[src/rtl/flash_cfg_ctrl.sv]
// flash_cfg_ctrl: sole owner of the DMB configuration flash pins.
// Autoloads the power-on configuration bytes after reset or RELOAD, then
// serves single-byte VME read and program requests. Every pin and status
// output is a register loaded from the next-state decode, so the pins
// follow the state register with no combinational glitches.
module flash_cfg_ctrl #(
  parameter int               ADR_W     = 10,
  parameter int               NLOAD     = 16,
  parameter int               WAIT_CYC  = 4,
  parameter int               WE_CYC    = 3,
  parameter int               PROG_CYC  = 1250,
  parameter logic [ADR_W-1:0] UNLK1_ADR = 10'h155,
  parameter logic [ADR_W-1:0] UNLK2_ADR = 10'h0AA
) (
  input  logic               CLK,
  input  logic               RST,
  input  logic               REQ,
  input  logic               REQ_WR,
  input  logic [ADR_W-1:0]   REQ_ADR,
  input  logic [7:0]         REQ_WDATA,
  input  logic               RELOAD,
  output logic               ACK,
  output logic [7:0]         RDATA,
  output logic               BUSY,
  output logic [8*NLOAD-1:0] LOAD_DATA,
  output logic               LOAD_DONE,
  output logic [ADR_W-1:0]   FM_ADR,
  output logic               FM_CE_B,
  output logic               FM_OE_B,
  output logic               FM_WE_B,
  output logic [7:0]         FM_DOUT,
  output logic               FM_DOE,
  input  logic [7:0]         FM_DIN
);

  // PROG_CYC is the longest dwell, so it sizes the shared cycle counter.
  localparam int CNT_W  = $clog2(PROG_CYC + 1);
  localparam int LIDX_W = $clog2(NLOAD);

  typedef enum logic [3:0] {
    LSTART = 4'd0, LRD  = 4'd1, LREC  = 4'd2,  IDLE  = 4'd3,
    RD     = 4'd4, RREC = 4'd5, WSET  = 4'd6,  WLOW  = 4'd7,
    WHOLD  = 4'd8, WREC = 4'd9, PWAIT = 4'd10, DONE  = 4'd11
  } state_t;

  state_t             state_r, state_s;
  logic [CNT_W-1:0]   cnt_r, cnt_s;
  logic [LIDX_W-1:0]  lidx_r;
  logic [1:0]         widx_r, widx_s;
  logic [ADR_W-1:0]   req_adr_r;
  logic [7:0]         req_wdata_r;
  logic               reload_pend_r;
  logic               rd_last_s;

  logic               ce_b_s, oe_b_s, we_b_s, doe_s, ack_s, busy_s, load_done_s;
  logic [ADR_W-1:0]   adr_s, wr_adr_s;
  logic [7:0]         dout_s, wr_dat_s, rdata_s;
  logic [8*NLOAD-1:0] load_data_s;

  assign rd_last_s = (cnt_r == CNT_W'(WAIT_CYC - 1));

  // State register plus sequencing bookkeeping (counter, byte/write index, request latch, pending reload).
  always_ff @(posedge CLK) begin
    if (RST) begin
      state_r       <= LSTART;
      cnt_r         <= {CNT_W{1'b0}};
      lidx_r        <= {LIDX_W{1'b0}};
      widx_r        <= 2'd0;
      req_adr_r     <= {ADR_W{1'b0}};
      req_wdata_r   <= 8'h00;
      reload_pend_r <= 1'b0;
    end else begin
      state_r <= state_s;
      cnt_r   <= cnt_s;
      // Byte index restarts with each autoload and advances once per recovery cycle.
      if (state_r == LSTART) begin
        lidx_r <= {LIDX_W{1'b0}};
      end else if (state_r == LREC) begin
        lidx_r <= lidx_r + LIDX_W'(1);
      end else begin
        lidx_r <= lidx_r;
      end
      // Two bits wrap back to 0 after the fourth bus write, ready for the next program.
      widx_r <= widx_s;
      if (state_r == IDLE && state_s == WSET) begin
        req_adr_r   <= REQ_ADR;
        req_wdata_r <= REQ_WDATA;
      end else begin
        req_adr_r   <= req_adr_r;
        req_wdata_r <= req_wdata_r;
      end
      // A reload that cannot start now is remembered and wins the next IDLE cycle.
      if (state_r == IDLE) begin
        reload_pend_r <= (!reload_pend_r && REQ && RELOAD);
      end else if (RELOAD) begin
        reload_pend_r <= 1'b1;
      end else begin
        reload_pend_r <= reload_pend_r;
      end
    end
  end

  // Next-state decode; pending reload beats REQ, REQ beats a fresh RELOAD.
  always_comb begin
    state_s = state_r;
    case (state_r)
      LSTART: state_s = LRD;
      LRD:    if (rd_last_s) state_s = LREC; else state_s = LRD;
      LREC:   if (lidx_r == LIDX_W'(NLOAD - 1)) state_s = IDLE; else state_s = LRD;
      IDLE: begin
        if (reload_pend_r)    state_s = LSTART;
        else if (REQ)         state_s = REQ_WR ? WSET : RD;
        else if (RELOAD)      state_s = LSTART;
        else                  state_s = IDLE;
      end
      RD:     if (rd_last_s) state_s = RREC; else state_s = RD;
      RREC:   state_s = DONE;
      WSET:   state_s = WLOW;
      WLOW:   if (cnt_r == CNT_W'(WE_CYC - 1)) state_s = WHOLD; else state_s = WLOW;
      WHOLD:  state_s = WREC;
      WREC:   if (widx_r == 2'd3) state_s = PWAIT; else state_s = WSET;
      PWAIT:  if (cnt_r == CNT_W'(PROG_CYC - 1)) state_s = DONE; else state_s = PWAIT;
      DONE:   state_s = IDLE;
      default: state_s = LSTART;
    endcase
    if (state_s == state_r) cnt_s = cnt_r + CNT_W'(1); else cnt_s = {CNT_W{1'b0}};
  end

  // Output decode: next values of pins and status, keyed on the state being entered.
  always_comb begin
    ce_b_s      = 1'b1;
    oe_b_s      = 1'b1;
    we_b_s      = 1'b1;
    doe_s       = 1'b0;
    ack_s       = 1'b0;
    adr_s       = FM_ADR;
    dout_s      = FM_DOUT;
    busy_s      = (state_s != IDLE);
    rdata_s     = RDATA;
    load_data_s = LOAD_DATA;
    load_done_s = LOAD_DONE;

    if (state_r == WREC) widx_s = widx_r + 2'd1; else widx_s = widx_r;
    case (widx_s)
      2'd0:    begin wr_adr_s = UNLK1_ADR; wr_dat_s = 8'hAA;       end
      2'd1:    begin wr_adr_s = UNLK2_ADR; wr_dat_s = 8'h55;       end
      2'd2:    begin wr_adr_s = UNLK1_ADR; wr_dat_s = 8'hA0;       end
      2'd3:    begin wr_adr_s = req_adr_r; wr_dat_s = req_wdata_r; end
      default: begin wr_adr_s = UNLK1_ADR; wr_dat_s = 8'hAA;       end
    endcase

    // Data is taken on the last strobe-low cycle, before the pins release.
    if (state_r == RD && rd_last_s) rdata_s = FM_DIN; else rdata_s = RDATA;
    if (state_r == LRD && rd_last_s) begin
      load_data_s[{lidx_r, 3'b000} +: 8] = FM_DIN;
    end else begin
      load_data_s = LOAD_DATA;
    end
    if (state_s == LSTART) begin
      load_done_s = 1'b0;
    end else if (state_r == LREC && state_s == IDLE) begin
      load_done_s = 1'b1;
    end else begin
      load_done_s = LOAD_DONE;
    end

    case (state_s)
      // Autoload addresses move only in LSTART/LREC, while CE_B is high.
      LSTART: adr_s = {ADR_W{1'b0}};
      LREC:   adr_s = FM_ADR + ADR_W'(1);
      LRD:    begin ce_b_s = 1'b0; oe_b_s = 1'b0; end
      RD: begin
        ce_b_s = 1'b0;
        oe_b_s = 1'b0;
        if (state_r == IDLE) adr_s = REQ_ADR; else adr_s = FM_ADR;
      end
      WSET: begin
        ce_b_s = 1'b0;
        doe_s  = 1'b1;
        adr_s  = wr_adr_s;
        dout_s = wr_dat_s;
      end
      WLOW:   begin ce_b_s = 1'b0; we_b_s = 1'b0; doe_s = 1'b1; end
      WHOLD:  begin ce_b_s = 1'b0; doe_s = 1'b1; end
      DONE:   ack_s = 1'b1;
      IDLE, RREC, WREC, PWAIT: ack_s = 1'b0;
      default: ack_s = 1'b0;
    endcase
  end

  // Output registers; reset parks every strobe inactive immediately, aborting any write.
  always_ff @(posedge CLK) begin
    if (RST) begin
      FM_CE_B   <= 1'b1;
      FM_OE_B   <= 1'b1;
      FM_WE_B   <= 1'b1;
      FM_DOE    <= 1'b0;
      FM_ADR    <= {ADR_W{1'b0}};
      FM_DOUT   <= 8'h00;
      ACK       <= 1'b0;
      RDATA     <= 8'h00;
      BUSY      <= 1'b1;
      LOAD_DATA <= {(8*NLOAD){1'b0}};
      LOAD_DONE <= 1'b0;
    end else begin
      FM_CE_B   <= ce_b_s;
      FM_OE_B   <= oe_b_s;
      FM_WE_B   <= we_b_s;
      FM_DOE    <= doe_s;
      FM_ADR    <= adr_s;
      FM_DOUT   <= dout_s;
      ACK       <= ack_s;
      RDATA     <= rdata_s;
      BUSY      <= busy_s;
      LOAD_DATA <= load_data_s;
      LOAD_DONE <= load_done_s;
    end
  end

endmodule

[config.mk]
export PLATFORM = asap7
export DESIGN_NAME = flash_cfg_ctrl
export DESIGN_NICKNAME = d
export VERILOG_FILES = /design/src/rtl/flash_cfg_ctrl.sv
export SDC_FILE = /design/constraint.sdc
export NUM_CORES = 1
export LEC_CHECK = 0
export BUFFER_PORTS_ARGS = -buffer_cell BUFx4_ASAP7_75t_R
export CORE_MARGIN = 1
export CORE_UTILIZATION = 55
export CORNER = BC
export DETAILED_ROUTE_END_ITERATION = 10
export HOLD_SLACK_MARGIN = 5.0
export PLACE_DENSITY = 0.8
export SLEW_MARGIN = 10
export SYNTH_ARGS = -nofsm -noshare
export SYNTH_HDL_FRONTEND = slang
export SYNTH_SLANG_ARGS = --single-unit
[constraint.sdc]
# times in ps, capacitances in fF
create_clock -name CLK -period 285 [get_ports CLK]
set_input_delay 14.25 -clock CLK [delete_from_list [all_inputs] [get_ports CLK]]
set_output_delay 14.25 -clock CLK [all_outputs]
set_load 0.5 [all_outputs]
## After elaboration in Yosys (flattened, before gate mapping)

Cells that the tools add are included.

- Multiplexer cells: 24
- Equal/unequal tests: 30
- Reduce and logical (&&, ||, !) cells: 20
- Bitwise gates (word level): 1
- Div/mod/pow operators: 0
- Order comparisons: 0
- Shifts and indexed selects: 2
- Add/subtract/negate cells: 5
- Multipliers: 0

Operators by type and width:

| kind | count |
|---|---|
| bitwise mux 128 bit | 1 |
| variable shift 8 x 9 -> 128 bit (first input constant) | 1 |
| indexed part select 8 x 9 -> 128 bit | 1 |
| one-hot mux 4 bit (12 select lines) | 1 |
| one-hot mux 10 bit (4 select lines) | 1 |
| one-hot mux 8 bit (4 select lines) | 1 |
| one-hot mux 10 bit (3 select lines) | 1 |
| equality test 4 x 3 -> 1 bit (second input constant) | 7 |
| equality test 4 bit (second input constant) | 7 |
| equality test 11 x 2 -> 1 bit (second input constant) | 2 |
| equality test 4 x 2 -> 1 bit (second input constant) | 4 |
| adder 11 x 1 -> 11 bit (second input constant) | 1 |
| equality test 11 bit (second input constant) | 1 |
| adder 10 x 1 -> 10 bit (second input constant) | 1 |
| two-way mux 10 bit | 1 |
| two-way mux 2 bit | 5 |
| OR reduction 2 bit | 5 |
| two-way mux 1 bit | 9 |
| negator 7 -> 9 bit | 1 |
| equality test 4 x 1 -> 1 bit (second input constant) | 2 |
| logical NOT 4 bit | 2 |
| two-way mux 4 bit | 2 |
| equality test 2 bit (second input constant) | 3 |
| logical AND 1 bit | 6 |
| 15 further kinds | 16 |

- Output and inout port bits: 161
- Bits in registers: 201
- Latch bits: 0
- Memory bits (read-only): 0
- Memories: 0
- Word-level logic and storage cells: 100
- Input bits: 31
- Memory bits (writable): 0

## Longest topological paths before layout

Gate-level depths: netlist (run 1).

- Word-level depth: 7
- Depth in mapped cells: 11
- Depth with buffers taken out: 8

## Worst setup path before layout (run 1)

OpenSTA, ideal clock, no wires.

- Path kind: flip-flop to flip-flop
- Start point: reg cnt_r[6]
- End point: reg cnt_r[2]
- Clock period less this slack: 272.8 ps
- Stages on the path, launching flop included: 11
- Setup time: 15.1 ps
- Path buffers: 2
- Setup slack: 12.2 ps
- Data arrival time: 257.7 ps
- Data required time: 269.9 ps
- Cells stage by stage: DFFHQNx1 > AND4x2 > AND3x1 > OR4x1 > AND3x1 > AND4x1 > BUFx3 > XNOR2x1 > OA211x2 > BUFx6f > AND3x4

- Longest elaborated chain between the ends: 6
- Elaborated cells between the ends (all ways): 11
- Those cells by class: eq/ne (4); mux (5); bitwise (1); reduce/logical (1)

RTL lines:

| what | line | text |
|---|---|---|
| start: declaration | 47 | `logic [CNT_W-1:0] cnt_r, cnt_s;` |
| start signal: assignment | 66 | `cnt_r <= {CNT_W{1'b0}};` |
| start signal: assignment | 74 | `cnt_r <= cnt_s;` |
| equality test 11 bit (tied with other cells) | 122 | `PWAIT: if (cnt_r == CNT_W'(PROG_CYC - 1)) state_s = DONE; else state_s = PWAIT;` |
| two-way mux 1 bit (tied with other cells) | 122 |  |
| one-hot mux 4 bit (12 select lines) * | 106 | `case (state_r)` |
| equality test 4 bit * | 126 | `if (state_s == state_r) cnt_s = cnt_r + CNT_W'(1); else cnt_s = {CNT_W{1'b0}};` |
| inverter 1 bit (no line) * | -- |  |
| OR reduction 2 bit (no line) * | -- |  |

Every way passes the cells marked *; elsewhere a longest branch is shown, timed or not.
A chain may end at the register's enable or synchronous reset.

## Worst setup path after layout (run 1)

- Start point: reg state_r[1]
- End point: reg FM_ADR[5]

- Longest elaborated chain between the ends: 6
- Elaborated cells between the ends (all ways): 28
- Those cells by class: eq/ne (18); mux (4); reduce/logical (6)

RTL lines:

| what | line | text |
|---|---|---|
| start: declaration | 46 | `state_t state_r, state_s;` |
| start signal: assignment | 73 | `state_r <= state_s;` |
| equality test 4 bit | 106, 143 |  |
| two-way mux 2 bit | 143 | `if (state_r == WREC) widx_s = widx_r + 2'd1; else widx_s = widx_r;` |
| equality test 2 bit / logical NOT 2 bit (equally long branches) | 144 | `case (widx_s)` |
| OR reduction 2 bit (no line) | -- |  |
| one-hot mux 10 bit (3 select lines) | 144 |  |
| one-hot mux 10 bit (4 select lines) | 167 | `case (state_s)` |
| end signal: assignment | 198 | `FM_ADR <= {ADR_W{1'b0}};` |
| end signal: assignment | 210 | `FM_ADR <= adr_s;` |
| end: declaration | 27 | `output logic [ADR_W-1:0] FM_ADR,` |

Several ways; a longest one is shown, not always the timed one.

==> metrics.txt, run 1 <==
R2R Setup Slk=9 ps; TNS Setup=0 ps; DR DRC count=0; post-cts repair resize count=0; fraction of layout cells with a size suffix above 1=0.452; worst IR drop on VDD=0.00658 V; Crit path required time=342 ps; antenna cell count=0; unique cell type count in the Yosys netlist=41; Routed Antenna Nets=0; status=finished clean; fraction of registers with async set/reset=0; chip height=17.9 um; largest net degree at the start of global routing=91; flops & latches, synth=201; core area=249 um^2; Worst Max-Slew Pin Slew=135 ps; clock-pin slew on the worst setup and hold paths=13 ps; IO Count=192; vias in the first global route=10,000; Finished Layout Cells=1,535; via/cell ratio=7.15; worst-skew pair later-pin latency=70 ps; Setup Buffers After CTS=0; Synth area leaders=DFFHQNx1, OA211x2, NAND2x1; nets=1,438; slew margin rel.=0.579; GRT Residual Overflow=0; Worst Path Arrival=333 ps; H-tree depth=1; initial core utilization=0.561; DRT iter0 DRCs=232; post-layout util=0.697; Num CTS Buffers=23; cell taking the most area after synthesis=DFFHQNx1; max-cap viol count=0; HP Class=in -> reg; Synth Warn #=1; RSZ-0062 raised after global routing=false; Slew Limit Fails=0; mapped cell area=139 um^2; crit-path max FO=9; row count=58; Seq/Total Area, Yosys=0.420; per-cell routed wire length=2.15 um; Placed Cells=1,396; Tcrit/Tclk final=0.970; hpwl dp=2200 um; final hold vios=0; drt pass-1 iters=4; critical path class=reg -> reg; Avg Cell Area, Syn=0.125 um^2; Clock Tree Buf Depth=3; Fmax achieved=3.62 GHz; setup violators final=0; PwrDens=11,600 nW/um^2; Post-Syn Instances=1,118; die area=321 um^2; DR vias=11,000; P_leak=122 nW; Clock Sink Count=201; share of the synthesized area in the top cell type=0.420; ys flop type=DFFHQNx1; Worst Setup Start Kind=flop; clock skew=4.25 ps; most common library cells after synthesis=DFFHQNx1, INVx1, NAND2x1, OA211x2, BUFx2; CTS tree=built; syn_nets=1,149; CP endpoint kind=flop; clk root buf=BUFx4; die width=17.9 um; Port-buffer cells=191; global-route wire length before repair=5070 um; crit path time final=276 ps; routability cong.=0.560; final wirelength=3300 um; Tot GR Track Use=0.120; P&R area growth vs syn=24.3%; most common cell in the netlist=DFFHQNx1
critical path: stages, from the launching register on:
cell      delay [ps]
DFFHQNx1          57
BUFx3             26
OR5x1             38
AND2x4            17
AND5x2            25
AO31x2            18
AND3x1            28
OA211x2           39
AOI211x1          10
power by group:
part	switching [W]	total (W)	internal (W)
combinational	0.0000689	0.000135	0.0000661
clock	0.000368	0.000793	0.000425
sequential	0.00000669	0.00108	0.00107
total	0.000444	0.00201	0.00156
registers in the layout (all words and copies together), names as in the netlist:
name           count
ACK                1
RDATA              8
req_adr_r         10
FM_DOE             1
FM_WE_B            1
widx_r             2
reload_pend_r      1
FM_OE_B            1
state_r            4
FM_ADR            10
BUSY               1
FM_DOUT            8
cnt_r             11
LOAD_DATA        128
req_wdata_r        8
lidx_r             4
LOAD_DONE          1
FM_CE_B            1
final cells by class:
class                      count  area (um^2)
fill                        1243         75.3
multi-input combinational    646         66.1
clock buffer                  36         5.02
sequential                   201         58.6
tap                          116         3.38
inverter                     188         8.25
timing repair buffer         347         31.9
clock inverter                 1       0.0729
logic make-up (layout without fill, tap and decap cells):
group                  count (synthesis)  in the layout  share of synthesized area
flip-flops                           201            201                      0.420
AO/OA/AOI/OAI                        239            239                      0.190
AND/OR/NAND/NOR                      396            396                      0.271
XOR/XNOR                              11             11                     0.0128
buffers and inverters                271            572                      0.106
per-stage QoR:
stage / total power (W) / worst slack [ps] / hold slack, ps / area, um^2
after floorplan: 0.00119 / 12.2 / 23.7 / 139
after global placement: 0.00122 / 14.2 / 42.1 / 161
after detailed placement: 0.00122 / 11.4 / 42.2 / 161
after CTS: 0.00201 / 11.8 / 5.20 / 173
after global routing: 0.00205 / 0.240 / 5.09 / 173
final: 0.00201 / 8.65 / 8.35 / 173
cells in the final DEF, fill, tap and decap left out, types with 5 or more instances in the layout:
cell,instances
AND2x2,61
AND3x1,50
AND3x4,7
AND4x1,21
AND5x1,6
AO21x1,56
AOI21x1,5
AOI221x1,6
BUFx2,109
BUFx3,50
BUFx4,194
BUFx4f,6
BUFx8,20
DFFHQNx1,201
INVx1,186
NAND2x1,104
NAND3x1,7
NOR2x1,66
OA211x2,99
OA21x2,54
OAI21x1,8
OR2x2,15
OR3x1,28
OR4x1,16
OR5x1,6
XNOR2x2,7
path summary, 6_finish.rpt:
path              startpoint           end  cells past startpoint
setup / recovery  state_r[1]     FM_ADR[5]                      8
setup reg to reg  state_r[1]     FM_ADR[5]                      8
hold reg to reg    FM_ADR[7]     FM_ADR[7]                      1
hold / removal    REQ_ADR[0]  req_adr_r[0]                      5
routing by layer:
layer | up-vias | track usage | routed length [um]
M6 | 0 | 0 | 0
M5 | 0 | 0.0297 | 126
M4 | 142 | 0.0258 | 358
M7 | - | 0 | 0
M3 | 765 | 0.249 | 1630
M2 | 5815 | 0.279 | 1180
M1 | 4250 | - | -
what timing repair did:
| item | in CTS | in global routing |
|---|---|---|
| endpoints found under the hold margin | 167 | 0 |
| hold buffers | 102 | 0 |
| setup endpoints to repair | 0 | 0 |
No activity file was read; power rests on OpenSTA's default activity.
==> run 2: changes to the inputs <==
Settings changed: CORE_ASPECT_RATIO from default to 0.75, CORE_MARGIN 1 to 1.2, SETUP_SLACK_MARGIN from default to 50.0.
==> metrics.txt, run 2 (synthesis results as in run 1) <==
internal power=0.00158 W (+1.1%); most frequent cells in the layout=DFFHQNx1, BUFx4, INVx1; worst-skew pair later-pin latency=71 ps (about the same); M4 WL post-DR=561 um (+57%); chip height=16.2 um (-9.7%); crit-path max FO=6 (-3); drt pass-1 iters=5 (+1); global-route wire length before repair=5550 um (+9.4%); largest reg by FF count=LOAD_DATA; PwrDens=11,300 nW/um^2 (-2.7%); per-cell routed wire length=2.36 um (+9.7%); Comb pwr share=0.075 (+0.008); sequential cell fraction of total power=0.529 (-0.009); RSZ-0062 raised after global routing=true; IO Count=192 (unchanged); DR DRC count=0 (unchanged); die width=20.8 um (+16%); largest net degree at the start of global routing=151 (+66%); switch share=0.225 (+0.00399); P&R area growth vs syn=29.8%; critical path class=reg -> reg; Worst Max-Slew Pin Slew=188 ps (+52.9 ps); crit path time final=257 ps (-19.1 ps); max reg flops=128 (unchanged); H-tree depth=1 (unchanged); Regs by FF count=LOAD_DATA x128, cnt_r x11; GRT Residual Overflow=0 (unchanged); Worst Path Arrival=323 ps (-10 ps); HP Class=in -> reg; fraction of layout cells with a size suffix above 1=0.497 (+0.0442); CTS tree=built; P_leak=134 nW (+9.4%); routability cong.=0.588 (+5.1%); TNS Setup=0 ps (unchanged); Tot GR Track Use=0.127 (+0.00727); Filler cells=1,178 (-5.2%); Routed Antenna Nets=0 (unchanged); Worst Hold Slack=7.75 ps (-0.608 ps); via/cell ratio=7.35 (+2.9%); Crit path required time=350 ps (+9 ps); slew margin rel.=0.413 (-0.165); die area=336 um^2 (+4.8%); DR vias=11,600 (+5.5%); Tcrit/Tclk final=0.903 (-0.0669); antenna cell count=0 (unchanged); worst IR drop on VDD=0.00436 V (-34%); final wirelength=3710 um (+12%); nets=1,490 (+3.6%); row count=50 (-14%); Clock Sink Count=201 (unchanged); clock skew=5.07 ps (+0.816 ps); commonest non-fill, non-tap cell in the layout=DFFHQNx1; clock share of power=0.396 (about the same); final hold vios=0 (unchanged); post-layout util=0.732 (+0.0353); initial core utilization=0.564 (+0.00337); hpwl dp=2330 um (+5.5%); clock-pin slew on the worst setup and hold paths=12 ps (about the same); Slew Limit Fails=0 (unchanged); max-cap viol count=0 (unchanged); Port-buffer cells=191 (unchanged); wl on M2=1380 um (+16%); Clock Tree Buf Depth=3 (unchanged); setup violators final=0 (unchanged); DRT iter0 DRCs=333 (+44%); clk root buf=BUFx4; M3 routed WL=1630 um (unchanged); Worst Setup Start Kind=flop; vias in the first global route=10,300 (+3.1%); Fmax achieved=3.89 GHz (+7.4%); switching power=0.000459 W (+3.5%); CP endpoint kind=flop; Num CTS Buffers=23 (unchanged); core area=247 um^2 (-0.60%); status=finished clean
-- run 2: changes by cell type in the layout (fill, tap and decap cells not counted), moves of 6 or more --
cell,delta
AND3x1,-6
BUFx3,+27
NAND2x2,+7
BUFx6f,+14
NAND2x1,-6
-- run 2: cell type report --
type | count | area, um^2 | area share
multi-input combinational | 653 | 68.8 | 0.380
sequential | 201 | 58.7 | 0.324
timing repair buffer | 392 | 37.1 | 0.205
inverter | 188 | 8.33 | 0.0460
clock buffer | 39 | 5.15 | 0.0284
tap | 100 | 2.92 | 0.0161
clock inverter | 1 | 0.0729 | 0.000403
-- run 2: per-stage QoR --
stage	total power (W)	cell area [um^2]	cells	setup WS, ps
3_5_place_dp	0.00122	160	1374	9.67
2_1_floorplan	0.00119	140	1118	13.4
6_report	0.00204	181	1574	27.7
5_1_grt	0.00208	181	1574	22.3
3_3_place_gp	0.00122	160	1374	14.4
4_1_cts	0.00203	179	1556	31.8
-- run 2: power groups by stage --
stage	clock network [W]	logic, W	registers (W)
5_1_grt	0.000840	0.000159	0.00108
3_3_place_gp	0	0.000107	0.00111
3_5_place_dp	0	0.000108	0.00111
6_report	0.000808	0.000154	0.00108
2_1_floorplan	0	0.0000737	0.00111
4_1_cts	0.000805	0.000149	0.00108
-- run 2: worst paths after layout --
kind / startpoint / end / slack, ps / depth (start not counted)
setup reg to reg: cnt_r[2] / cnt_r[3] / 28 / 8
hold / removal: REQ_ADR[6] / req_adr_r[6] / 8 / 5
hold reg to reg: FM_ADR[7] / FM_ADR[7] / 44 / 1
setup / recovery: cnt_r[2] / cnt_r[3] / 28 / 8
-- run 2: worst max-delay path, cell delays in order, from the launching register on --
cell and delay [ps]:
DFFHQNx1 41, AND5x2 35, AND3x4 23, OR4x1 16, AND3x1 22, AND4x2 34
XNOR2x1 20, OA211x2 32, AND3x4 23
-- run 2: routing by layer --
layer | track usage | part of all wire | up-vias
M1 | - | - | 4364
M2 | 0.321 | 0.37 | 6048
M3 | 0.232 | 0.44 | 1002
M4 | 0.0426 | 0.15 | 160
M5 | 0.0286 | 0.038 | 0
M6 | 0 | 0 | 0
M7 | 0 | 0 | -
-- run 2: repair_timing --
| action | in CTS | in global routing |
|---|---|---|
| pin swaps | 35 | 26 |
| setup endpoints to repair | 140 | 129 |
| setup buffers | 34 | 15 |
| endpoints found under the hold margin | 168 | 2 |
| cloned | 8 | 1 |
| hold buffers | 100 | 2 |
| resized for setup | 49 | 17 |
==> run 3: changes to the inputs <==
Settings changed: SETUP_SLACK_MARGIN 50.0 to 40.0.
Clock period 285 ps to 250 ps, I/O delays scaled along.
==> metrics.txt, run 3 (synthesis results as in run 1) <==
reg2reg path depth=9 (+1); per-cell routed wire length=2.36 um (+0.13%); Worst Hold Slack=10.2 ps (+2.42 ps); commonest non-fill, non-tap cell in the layout=DFFHQNx1; Clock Sink Count=201 (unchanged); P_leak=144 nW (+7.8%); Port-buffer cells=191 (unchanged); nets=1,535 (+3.0%); Fmax achieved=3.94 GHz (+1.3%); worst-skew pair later-pin latency=70 ps (-2 ps); crit path launch=cnt_r[6]; status=finished, violations left; Tot GR Track Use=0.130 (+0.00261); vias in the first global route=10,800 (+4.0%); max-cap viol count=0 (unchanged); row count=50 (unchanged); setup violators final=14 (+14); hpwl dp=2370 um (+1.8%); global-route wire length before repair=5680 um (+2.3%); DRT iter0 DRCs=341 (+2.4%); Tcrit/Tclk final=1.02 (+0.114); hold depth=5 (unchanged); antenna cell count=0 (unchanged); crit-path max FO=5 (-1); initial core utilization=0.564 (unchanged); H-tree depth=1 (unchanged); GRT Residual Overflow=0 (unchanged); largest net degree at the start of global routing=84 (-44%); crit path time final=254 ps (-3.18 ps); Regs by FF count=LOAD_DATA x128, cnt_r x11; clock-pin slew on the worst setup and hold paths=13 ps (about the same); via/cell ratio=7.30 (-0.67%); core area=247 um^2 (unchanged); R2R Path End=FM_DOUT[5]; fraction of layout cells with a size suffix above 1=0.521 (+0.0248); CTS tree=built; most frequent cells in the layout=DFFHQNx1, BUFx4, INVx1; DR vias=11,800 (+2.2%); Clock Tree Buf Depth=3 (unchanged); Routed Antenna Nets=0 (unchanged); DR DRC count=0 (unchanged); clock skew=4.72 ps (-0.345 ps); RSZ-0062 raised after global routing=true; Setup WS post-layout=-4.10 ps (-31.8 ps); PwrDens=12,600 nW/um^2 (+12%); post-layout util=0.761 (+0.0289); P&R area growth vs syn=35.0%; HP Class=in -> reg; Slew Limit Fails=0 (unchanged); routability cong.=0.584 (-0.83%); clk root buf=BUFx4; die width=20.8 um (unchanged); Crit path required time=315 ps (-35 ps); final wirelength=3820 um (+3.0%); HP Start=FM_DIN[7]; IO Count=192 (unchanged); failing checks=setup timing; critical path class=reg -> reg; Worst Max-Slew Pin Slew=111 ps (-76.8 ps); drt pass-1 iters=4 (-1); largest reg by FF count=LOAD_DATA; Num CTS Buffers=22 (-4.3%); die area=336 um^2 (unchanged); Hold Path Sink=LOAD_DATA[31]; max reg flops=128 (unchanged); CP endpoint kind=flop; worst IR drop on VDD=0.00445 V (+2.0%); R2R Setup Slk=-4 ps (-32 ps); TNS Setup=-18.9 ps (-18.9 ps); Worst Setup Start Kind=flop; slew margin rel.=0.653 (+0.240); chip height=16.2 um (unchanged); RR Startpoint=cnt_r[6]; Worst Path Arrival=320 ps (-3 ps); final hold vios=0 (unchanged)
[run 3: through the flow]
step	worst slack (ps)	instances	power, W	instance area, um^2
global route	-7.76	1619	0.00241	188
global placement	-11.2	1433	0.00140	166
CTS	1.56	1606	0.00236	185
detailed placement	-13.6	1433	0.00140	166
floorplan	-21.6	1118	0.00135	141
finish	-4.10	1619	0.00237	188
[run 3: worst max-delay path by stage]
stage	depth (start not counted)	endpoint	slack [ps]
finish	9	FM_DOUT[5]	-4
global route	9	FM_ADR[6]	-8
CTS	9	FM_ADR[6]	2
detailed placement	8	cnt_r[6]	-14
global placement	8	cnt_r[6]	-11
floorplan	10	cnt_r[2]	-22
[run 3: worst max-delay path, stage by stage, from the launching register on]
cell and delay (ps):
DFFHQNx1 40, AND4x2 32, AND5x2 32, OR2x2 19, AND5x2 28, AO211x2 30
BUFx3 16, BUFx6f 16, NAND2x2 7, OA211x2 27
[run 3: layer usage]
layer  share of wire  GRT usage  wire (um)
M7                 0          0          0
M6                 0          0          0
M5             0.039     0.0295        149
M4              0.15     0.0385        569
M3              0.45      0.242       1710
M2              0.36      0.326       1390
[run 3: report_power, final]
| group | switching [W] | leakage [nW] | internal, W | total, W |
|---|---|---|---|---|
| Combinational | 0.0000864 | 107 | 0.0000941 | 0.000181 |
| Sequential | 0.00000624 | 33.1 | 0.00122 | 0.00123 |
| Clock | 0.000429 | 4.54 | 0.000532 | 0.000960 |
[run 3: final cells by class]
class | instances | area (um^2)
Sequential cell | 201 | 58.6
Multi-Input combinational cell | 649 | 70.4
Timing Repair Buffer | 442 | 42.4
Tap cell | 100 | 2.92
Inverter | 188 | 8.30
Clock buffer | 39 | 5.53
Fill cell | 1104 | 59.0
[run 3: what timing repair did]
item                                   4_1_cts  5_1_grt
gates resized for setup                     52       42
hold buffers                               102        1
setup endpoints to repair                  164      173
setup buffers                               22       11
pin swaps                                  116       85
endpoints found under the hold margin      163        1
gates cloned                                10        1
